### src/rtl/uart_receiver.sv
// uart_receiver: 8N1 receiver with alternating short/long bit periods feeding a first-word-fall-through FIFO; UART_RX_FRAMING_CHECK_EN enables stop-bit checking
module uart_receiver #(
  parameter int HALF_INTERVAL  = 520,
  parameter int INTERVAL_SHORT = 1041,
  parameter int INTERVAL_LONG  = 1042,
  parameter int FIFO_LOG2      = 4
) (
  input  logic       clk,
  input  logic       reset,
  input  logic       uart_rx,
  output logic [7:0] out_data,
  output logic       out_valid,
  input  logic       out_ready,
  output logic       overrun,
  output logic       frame_error
);
  localparam int CW = $clog2((INTERVAL_LONG > HALF_INTERVAL ? INTERVAL_LONG : HALF_INTERVAL) + 1);
  localparam int DEPTH = 1 << FIFO_LOG2;
  typedef enum logic [1:0] {IDLE, START, DATA, STOP} state_t;
  state_t state, state_n;
  logic rx_s, line_high, line_high_n, use_long, use_long_n;
  logic [CW-1:0] cnt, cnt_n;
  logic [2:0] idx, idx_n;
  logic [7:0] shift, shift_n;
  logic tick, stop_sample, stop_ok, push, pop, full, accept;
  logic [FIFO_LOG2:0] wptr, rptr;
  logic [7:0] mem [DEPTH];
  assign tick = cnt == '0;
  assign stop_sample = state == STOP && tick;
`ifdef UART_RX_FRAMING_CHECK_EN
  assign stop_ok = rx_s;
  // flag a stop bit that sampled low
  always_ff @(posedge clk) frame_error <= reset ? 1'b0 : stop_sample && !rx_s;
`else
  assign stop_ok = 1'b1;
  assign frame_error = 1'b0;
`endif
  assign push = stop_sample && stop_ok;
  assign full = (wptr ^ rptr) == {1'b1, {FIFO_LOG2{1'b0}}};
  assign out_valid = wptr != rptr;
  assign pop = out_valid && out_ready;
  assign accept = push && (!full || pop);
  assign out_data = out_valid ? mem[rptr[FIFO_LOG2-1:0]] : 8'h00;
  // next state, bit timing, alternating period select and LSB-first shift
  always_comb begin
    state_n = state;
    cnt_n = state == IDLE ? cnt : cnt - 1'b1;
    idx_n = idx;
    shift_n = shift;
    use_long_n = use_long;
    line_high_n = line_high;
    if (state == IDLE) begin
      line_high_n = line_high | rx_s;
      if (!rx_s && line_high) begin
        state_n = START;
        line_high_n = 1'b0;
        use_long_n = 1'b0;
        cnt_n = CW'(HALF_INTERVAL - 1);
      end
    end else if (tick) begin
      cnt_n = use_long ? CW'(INTERVAL_LONG - 1) : CW'(INTERVAL_SHORT - 1);
      use_long_n = !use_long;
      if (state == START) begin
        state_n = rx_s ? IDLE : DATA;
        idx_n = '0;
      end else if (state == DATA) begin
        shift_n = {rx_s, shift[7:1]};
        idx_n = idx + 1'b1;
        state_n = idx == 3'd7 ? STOP : DATA;
      end else begin
        state_n = IDLE;
      end
    end
  end
  // receiver state, input synchroniser and overrun pulse
  always_ff @(posedge clk) begin
    if (reset) begin
      state <= IDLE;
      rx_s <= 1'b1;
      line_high <= 1'b0;
      use_long <= 1'b0;
      cnt <= '0;
      idx <= '0;
      shift <= '0;
      overrun <= 1'b0;
    end else begin
      state <= state_n;
      rx_s <= uart_rx;
      line_high <= line_high_n;
      use_long <= use_long_n;
      cnt <= cnt_n;
      idx <= idx_n;
      shift <= shift_n;
      overrun <= push && full && !pop;
    end
  end
  // receive FIFO; a full FIFO still accepts when the head is popped in the same cycle
  always_ff @(posedge clk) begin
    if (reset) begin
      wptr <= '0;
      rptr <= '0;
    end else begin
      if (accept) begin
        mem[wptr[FIFO_LOG2-1:0]] <= shift;
        wptr <= wptr + 1'b1;
      end
      if (pop) rptr <= rptr + 1'b1;
    end
  end
endmodule

### config.mk
export PLATFORM = asap7
export DESIGN_NAME = uart_receiver
export DESIGN_NICKNAME = d
export VERILOG_FILES = /design/src/rtl/uart_receiver.sv
export SDC_FILE = /design/constraint.sdc
export NUM_CORES = 1
export LEC_CHECK = 0
export ABC_AREA = 1
export ABC_CLOCK_PERIOD_IN_PS = 570
export BUFFER_PORTS_ARGS = -buffer_cell BUFx2_ASAP7_75t_R
export CORE_MARGIN = 1
export CORE_UTILIZATION = 31
export CORNER = TC
export CTS_CLUSTER_SIZE = 24
export DETAILED_ROUTE_END_ITERATION = 16
export PLACE_DENSITY_LB_ADDON = 0.3
export SYNTH_ARGS = -nofsm -noshare
export SYNTH_HDL_FRONTEND = slang
export SYNTH_SLANG_ARGS = --single-unit
### constraint.sdc
# times in ps, capacitances in fF
create_clock -name clk -period 570 [get_ports clk]
set_input_delay 57 -clock clk [delete_from_list [all_inputs] [get_ports clk]]
set_output_delay 57 -clock clk [all_outputs]
set_load 10 [all_outputs]
After elaboration in Yosys (flattened, before gate mapping)

Memories as Yosys holds them, arrays and structs flattened. A register that Yosys moved wholly into a read port is not among the register bits.
Cells that the tools add are included.

$add $sub $neg: 4
Eq/ne operators: 7
Multiplexer cells: 24
Bitwise gates (word level): 4
Reductions and logical operators: 18

Operators by type and width:

| operator                | number |
|---|---|
| $mux W11                | 4 |
| $mux W2                 | 6 |
| $logic_not A11 Y1       | 1 |
| $sub A11 B1 Y11 const B | 1 |
| $add A5 B1 Y5 const B   | 2 |
| $mux W1                 | 9 |
| $mux W4                 | 2 |
| $mux W8                 | 1 |
| $logic_and A1 B1 Y1     | 6 |
| $mux W3                 | 2 |
| $eq A5 B5 Y1 const B    | 1 |
| $ne A5 B5 Y1            | 1 |
| $xor A5 B5 Y5           | 1 |
| $eq A2 B2 Y1 const B    | 2 |
| $logic_not A1 Y1        | 4 |
| $reduce_and A4 Y1       | 1 |
| $reduce_bool A2 Y1      | 2 |
| $add A3 B1 Y3 const B   | 1 |
| $eq A3 B3 Y1 const B    | 1 |
| $reduce_and A3 Y1       | 1 |
| $eq A2 B1 Y1 const B    | 1 |
| $logic_not A2 Y1        | 1 |
| $ne A2 B1 Y1 const B    | 1 |
| $not A1 Y1              | 2 |
| 3 further kinds         | 3 |

Flip-flop bits (word level): 38
Bits in writable memories: 128
Bits of input ports: 4
Output and inout port bits: 11
Memories kept: 1

Memory list:

| memory | depth | bits a word | read ports | clocked after Yosys merged registers in | write ports | line | source |
|---|---|---|---|---|---|---|---|
| mem    | 16    | 8           | 1          | 1                                       | 1           | 27   | `logic [7:0] mem [DEPTH];` |

Depth between registers and ports, before layout

Gate-level depths: netlist of the first run.

Depth after elaboration: 8
Depth in mapped cells: 10
Depth with buffers taken out: 9

Worst setup path after synthesis of the first run

Ideal clock, no wire load.

Kind: register -> output
From: register wptr[3]
To: output out_data[0]
Arrival time: 307.3 ps
Data required time: 513.0 ps
Path slack: 205.7 ps
Cell stages (with the launch flop): 8
Path buffers: 0
Cells stage by stage: DFFHQNx1 -> XOR2x2 -> INVx1 -> NAND2x1 -> NOR2x1 -> NAND2x2 -> INVx1 -> AOI21x1

Longest elaborated chain between the ends: 2

RTL lines:

| what                   | line | source |
|---|---|---|
| start, declared        | 26   | `logic [FIFO_LOG2:0] wptr, rptr;` |
| start signal, assigned | 105  | `wptr <= wptr + 1'b1;` |
| $ne A5 B5 Y1           | 40   | `assign out_valid = wptr != rptr;` |
| via out_valid          | 12   | `output logic out_valid,` |
| $mux W8                | 43   | `assign out_data = out_valid ? mem[rptr[FIFO_LOG2-1:0]] : 8'h00;` |
| end, declared          | 11   | `output logic [7:0] out_data,` |

The timed path passes the listed nets, and every way through them passes these cells.

==> load_flow_metrics.sql, run 1 <==
INSERT INTO impl_metrics (metric_group, metric, value, unit) VALUES
('critical_path', 'worst_r2r_endpoint', 'mem[9][2]', ''),
('critical_path', 'crit_required', '513', 'ps'),
('route', 'via_per_inst', '6.98', ''),
('clock_network', 'clock_latency_on_the_worst_skew_pair', '84', 'ps'),
('layout', 'n_fill_cell', '2184', ''),
('flow_run', 'max_cap_viol_count', '0', ''),
('critical_path', 'crit_path_end_kind', 'output pin', ''),
('pwr', 'power-per-cell-area', '6870', 'nW/um^2'),
('critical_path', 'timing.reg2reg.worst_path_depth', '8', ''),
('yosys', 'synth.yosys.warnings', '1', ''),
('critical_path', 'critical-path-top-cell-by-count', 'AO21x1', ''),
('sta', 'timing.final.crit_share', '85.2', '%'),
('clock_network', 'clockBufferDepth', '2', ''),
('die', 'coreArea', '491', 'sq um'),
('yosys', 'synthesis.area', '153', 'sq um'),
('pwr', 'cellInternalPower', '0.790', 'mW'),
('layout', 'antenna_cells_inserted', '0', ''),
('critical_path', 'worst_path_largest_cell_delay', '97', 'ps'),
('yosys', 'synthArstFlopShare', '0', '%'),
('clock_network', 'clkTransAtPathRegs', '14', 'ps'),
('clock_network', 'post_cts.resized_instances', '0', ''),
('grt', 'grt_util_all_layers', '6.57', '%'),
('route', 'routed_wirelength', '3.07', 'mm'),
('layout', 'final_net_count', '1145', ''),
('sta', 'finalHoldViolCount', '0', ''),
('grt', 'grt_overflow_total', '0', ''),
('pwr', 'switching_share', '28.6', '%'),
('sta', 'fmax', '2060', 'MHz'),
('layout', 'sequential_cell_area', '49.6', 'sq um'),
('yosys', 'most_instantiated_flip_flop_cell_in_the_synthesis_netlist', 'DFFHQNx1', ''),
('grt', 'grt_pass1_wl', '4.74', 'mm'),
('layout', 'final_layout_size_suffix_gt1_share', '15.6', '%'),
('sta', 'worst_pin_slew', '268', 'ps'),
('layout', 'most_common_cell_after_layout_fill_and_taps_aside', 'AO21x1', ''),
('pwr', 'power.static_leakage', '147', 'nW'),
('place', 'buffer_ports.inserted', '13', ''),
('clock_network', 'postCtsHoldBufs', '1', ''),
('layout', 'post-route-util', '32.8', '%'),
('sta', 'finalCriticalPeriod', '486', 'ps'),
('yosys', 'register_bit_total_from_synthesis', '170', ''),
('critical_path', 'timing.critical_path.fanout_max', '32', ''),
('clock_network', 'cts_num_sinks', '170', ''),
('pwr', 'comb_power_share', '18.5', '%'),
('critical_path', 'critical_path_s_slowest_cell', 'INVx1', ''),
('route', 'drt_wl_cell', '2.33', 'microns'),
('min_path', 'min_path_type', 'primary input to flip-flop', ''),
('yosys', 'syn_area_per_cell', '0.131', 'sq um'),
('clock_network', 'tritoncts', 'done', ''),
('min_path', 'worstHoldPathCells', '3', ''),
('pwr', 'switchingPower', '0.317', 'mW'),
('clock_network', 'postCtsSetupBuffers', '0', ''),
('route', 'detailedRoute.firstIterationViolations', '208', ''),
('route', 'pre_antenna_drt_iters', '4', ''),
('critical_path', 'cp_data_arrival_time', '429', 'ps'),
('sta', 'worst_clock_skew', '9.26', 'ps'),
('sta', 'finalMaxSlewViolations', '0', ''),
('yosys', 'synth_sequential_area_ratio', '32.3', '%'),
('yosys', 'synthesis.instances', '1174', ''),
('sta', 'slew_limit_headroom', '16.4', '%'),
('run_status', 'run_status', 'finished clean', ''),
('die', 'dieWidth', '24.2', 'microns'),
('layout', 'layoutNonFillerInstCount', '1318', ''),
('critical_path', 'cp-endpoint', 'out_data[7]', ''),
('pwr', 'power', '1.11', 'mW'),
('min_path', 'hp-start', 'uart_rx', ''),
('critical_path', 'r2r_start', 'cnt[0]', ''),
('die', 'core.rowCount', '82', ''),
('critical_path', 'critical_path.startpoint_type', 'flip-flop', ''),
('critical_path', 'ff2ff_setup_slack', '158', 'ps'),
('layout', 'area_taken_by_multi_input_logic_gates', '86.0', 'sq um'),
('pwr', 'p_clk_share', '44.8', '%');
==> how the worst min path moves through the flow <==
stage                      end  slack, ps
global placement    mem[15][0]         59
CTS                       rx_s         11
finish                    rx_s         15
detailed placement  mem[15][0]         59
floorplan           mem[15][0]         55
global route              rx_s         10
==> state kept, by name, summed over array words and instances (netlist names), named ones only <==
name / flops
wptr: 5
state: 2
line_high: 1
idx: 3
rptr: 5
rx_s: 1
shift: 8
cnt: 11
mem: 128
use_long: 1
overrun: 1
==> worst max-delay path: cells and delay by family, from the launching register on <==
kind	cells	cell delay (ps)
buffers and inverters	2	144
AO/OA/AOI/OAI	5	140
flip-flops	1	54
==> synth_stat cells (3+ instances only) <==
library cell / n / area (sq um)
OR4x1: 3 / 0.306
DFFHQNx1: 170 / 49.6
NAND2x2: 25 / 3.65
BUFx6f: 3 / 0.437
XOR2x2: 8 / 1.28
NOR2x1: 111 / 9.71
OA211x2: 3 / 0.350
BUFx2: 41 / 2.99
BUFx4f: 3 / 0.350
NAND3x2: 28 / 8.16
XNOR2x2: 3 / 0.481
AO21x1: 196 / 17.1
NAND3x1: 5 / 0.802
AND2x2: 9 / 0.787
BUFx12f: 12 / 3.15
AOI211x1: 3 / 0.525
BUFx3: 18 / 1.57
NAND2x1: 26 / 2.27
OA21x2: 12 / 1.22
INVx1: 179 / 7.83
AND3x1: 12 / 1.05
NOR3x1: 98 / 15.7
BUFx4: 5 / 0.510
OR3x1: 5 / 0.437
AOI21x1: 123 / 14.3
INVx2: 4 / 0.233
OAI21x1: 45 / 5.25
NOR2x2: 12 / 1.75
==> power groups by stage <==
stage | clock network (mW) | registers (mW) | logic [mW]
after floorplan | 0 | 0.415 | 0.187
after global placement | 0 | 0.417 | 0.204
after detailed placement | 0 | 0.417 | 0.205
after CTS | 0.501 | 0.407 | 0.205
after global routing | 0.513 | 0.407 | 0.216
final | 0.496 | 0.406 | 0.205
==> through the flow <==
stage | area (sq um) | worst slack [ps] | hold slack (ps)
2_1_floorplan | 153 | 206 | 55.4
5_1_grt | 161 | 67.4 | 10.4
6_report | 161 | 84.4 | 15.1
3_3_place_gp | 152 | 152 | 58.8
4_1_cts | 161 | 85.3 | 11.3
3_5_place_dp | 152 | 156 | 59.1
==> layer usage <==
metal	vias to the layer above	part of all wire [%]	wire, microns	global-route usage [%]
M7	-	0	0	0
M6	0	0	0	0
M5	0	1.8	56	1.88
M4	40	4.9	150	1.45
M3	274	48	1480	12.8
M2	5172	45	1380	15.9
M1	3715	-	-	-
==> logic make-up (layout without fill, tap and decap cells) <==
| group | after synthesis | after routing | synth area share (%) |
|---|---|---|---|
| xor gates and xnor gates | 11 | 11 | 1.15 |
| and+or+nand+nor | 338 | 338 | 29.5 |
| DFF | 170 | 170 | 32.3 |
| buffers and inverters | 271 | 251 | 11.6 |
| AOI/OAI and AO/OA | 383 | 383 | 25.5 |
| other | 1 | 1 | 0.0285 |
==> layout make-up <==
class | instances | area share (%)
well taps | 164 | 2.97
tie cells | 1 | 0.0271
repair buffers | 32 | 1.76
clock inverters | 5 | 0.443
clock buffers | 27 | 5.35
inverters | 187 | 5.31
multi-input cells | 732 | 53.4
flip-flops and latches | 170 | 30.8
Note: power is estimated with default switching activity, not from simulation.
==> run 2, diff against run 1 <==
Settings changed: CELL_PAD_IN_SITES_DETAIL_PLACEMENT set to 0, CELL_PAD_IN_SITES_GLOBAL_PLACEMENT set to 1.
==> run 2 against run 1 <==
- largest cell class unchanged
- design area up 0.33%
- clock power about the same
- sequential power about the same
==> load_flow_metrics.sql, run 2 (same netlist as run 1, synthesis figures left out) <==
INSERT INTO impl_metrics (metric_group, metric, value, unit) VALUES
('clock_network', 'cts_num_sinks', '170', ''),
('sta', 'finalHoldViolCount', '0', ''),
('route', 'drt_wl_cell', '2.50', 'microns'),
('clock_network', 'postCtsHoldBufs', '1', ''),
('place', 'gp_congestion', '0.532', ''),
('clock_network', 'cts_max_level', '4', ''),
('die', 'coreArea', '491', 'sq um'),
('place', 'buffer_ports.inserted', '13', ''),
('layout', 'antenna_cells_inserted', '0', ''),
('pwr', 'max-vdd-ir-drop', '3.37', 'mV'),
('sta', 'worst_pin_slew', '252', 'ps'),
('sta', 'timing.final.crit_share', '85.3', '%'),
('critical_path', 'crit_required', '513', 'ps'),
('die', 'core.rowCount', '82', ''),
('layout', 'post-route-util', '32.9', '%'),
('die', 'die_area', '588', 'sq um'),
('min_path', 'min_path_type', 'primary input to flip-flop', ''),
('pwr', 'power.static_leakage', '148', 'nW'),
('flow_run', 'max_cap_viol_count', '0', ''),
('pwr', 'switching_share', '28.6', '%'),
('die', 'dieWidth', '24.2', 'microns'),
('route', 'via_per_inst', '6.99', ''),
('pwr', 'switchingPower', '0.318', 'mW'),
('layout', 'commonest_cells_after_routing_fill_and_taps_aside', '196 x AO21x1, 175 x INVx1, 169 x DFFHQNx1', ''),
('route', 'routed_wirelength', '3.30', 'mm'),
('critical_path', 'crit_path_end_kind', 'output pin', ''),
('clock_network', 'clockBufferDepth', '2', ''),
('sta', 'report.final.setup_viol', '0', ''),
('route', 'detail-route-antenna-nets', '0', ''),
('grt', 'grt_overflow_total', '0', ''),
('sta', 'fmax', '2060', 'MHz'),
('place', 'detailed_place.area', '152', 'sq um'),
('clock_network', 'clkTransAtPathRegs', '14', 'ps'),
('grt', 'grt_util_all_layers', '6.97', '%'),
('grt', 'grt_pass1_wl', '4.99', 'mm'),
('sta', 'finalMaxSlewViolations', '0', ''),
('critical_path', 'cp_data_arrival_time', '429', 'ps'),
('layout', 'fin_area', '162', 'sq um'),
('clock_network', 'cts.root.buffer_cell', 'BUFx8', ''),
('layout', 'final_layout_size_suffix_gt1_share', '16.0', '%'),
('layout', 'growth_of_design_area_from_synthesis_to_finish', '5.41', '%'),
('pwr', 'p_clk_share', '44.9', '%'),
('critical_path', 'critical_path_class', 'flip-flop to output pin', ''),
('pwr', 'comb_power_share', '18.5', '%'),
('route', 'dr_total_vias', '9250', ''),
('clock_network', 'postCtsSetupBuffers', '0', ''),
('route', 'detailedRoute.firstIterationViolations', '137', ''),
('clock_network', 'post_cts.resized_instances', '0', ''),
('sta', 'finalCriticalPeriod', '486', 'ps'),
('sta', 'unrepaired_setup_endpoints_after_global_routing', 'false', ''),
('route', 'drc', '0', ''),
('sta', 'worst_clock_skew', '7.85', 'ps'),
('die', 'die_height', '24.2', 'microns'),
('layout', 'final_net_count', '1150', ''),
('run_status', 'run_status', 'finished clean', ''),
('critical_path', 'critical_path.startpoint_type', 'flip-flop', ''),
('route', 'pre_antenna_drt_iters', '3', ''),
('clock_network', 'tritoncts', 'done', ''),
('sta', 'finalSetupTns', '0', 'ps'),
('die', 'initial_utilization', '31.2', '%'),
('place', 'dpl_hpwl', '2.07', 'mm'),
('sta', 'slew_limit_headroom', '21.2', '%'),
('pwr', 'seqPwrFrac', '36.6', '%'),
('pwr', 'power-per-cell-area', '6870', 'nW/um^2'),
('layout', 'largest_register_ff_count', '128', ''),
('grt', 'largest_net_degree_at_the_start_of_global_routing', '65', ''),
('pwr', 'cellInternalPower', '0.792', 'mW'),
('grt', 'first_global_vias', '8633', ''),
('layout', 'most_common_cell_after_layout_fill_and_taps_aside', 'AO21x1', ''),
('clock_network', 'clock_latency_on_the_worst_skew_pair', '82', 'ps'),
('critical_path', 'timing.critical_path.fanout_max', '59', ''),
('clock_network', 'numCtsBuffers', '17', ''),
('die', 'top_level_ports', '15', '');
run 2: cell count changes in the layout (fill, tap and decap cells not counted):
cell / before / now
BUFx10: 4 / 7
CKINVDCx5p33: 0 / 1
BUFx24: 6 / 5
INVx5: 1 / 2
BUFx3: 15 / 19
BUFx6f: 2 / 3
CKINVDCx6p67: 1 / 0
BUFx2: 15 / 14
INVx3: 4 / 2
run 2: final timing paths:
path / from / endpoint / slack [ps] / cells after the start
max: flip-flop / out_data[7] / 84 / 7
max reg2reg: wptr[2] / mem[3][5] / 164 / 8
min reg2reg: shift[7] / mem[15][7] / 56 / 1
min: uart_rx / rx_s / 15 / 3
run 2: cell type report:
| class | count | area [sq um] |
|---|---|---|
| Multi-Input combinational cell | 732 | 86.0 |
| Timing Repair Buffer | 37 | 3.32 |
| Fill cell | 2235 | 330 |
| Tap cell | 164 | 4.78 |
| Sequential cell | 170 | 49.6 |
| Clock inverter | 4 | 0.642 |
| Tie cell | 1 | 0.0437 |
| Clock buffer | 28 | 8.72 |
| Inverter | 187 | 8.56 |
run 2: power by group through the flow:
stage | clock [mW] | sequential, mW | combinational [mW]
after detailed placement | 0 | 0.417 | 0.207
after global placement | 0 | 0.418 | 0.206
after floorplan | 0 | 0.415 | 0.187
after global routing | 0.513 | 0.407 | 0.216
after CTS | 0.503 | 0.407 | 0.207
final | 0.499 | 0.407 | 0.205
run 2: layer usage:
metal | wire length, microns | GRT usage [%]
M2 | 1550 | 17.3
M3 | 1590 | 13.7
M4 | 128 | 1.44
M5 | 35 | 1.33
M6 | 0 | 0
M7 | 0 | 0
run 2: critical path, stage by stage, from the launching register on:
cell	delay, ps
DFFHQNx2	62
INVx2	95
BUFx3	53
AO21x1	22
AO21x1	19
AO21x1	21
AOI21x1	13
BUFx2	44
run 2: through the flow:
| stage | cells | hold WS, ps | power, mW | worst slack (ps) |
|---|---|---|---|---|
| 2_1_floorplan | 1174 | 55.4 | 0.601 | 206 |
| 3_3_place_gp | 1290 | 59.7 | 0.623 | 169 |
| 3_5_place_dp | 1290 | 60.4 | 0.624 | 169 |
| 4_1_cts | 1323 | 10.8 | 1.12 | 86.2 |
| 5_1_grt | 1323 | 10.9 | 1.14 | 66.8 |
| 6_report | 1323 | 15.1 | 1.11 | 83.8 |
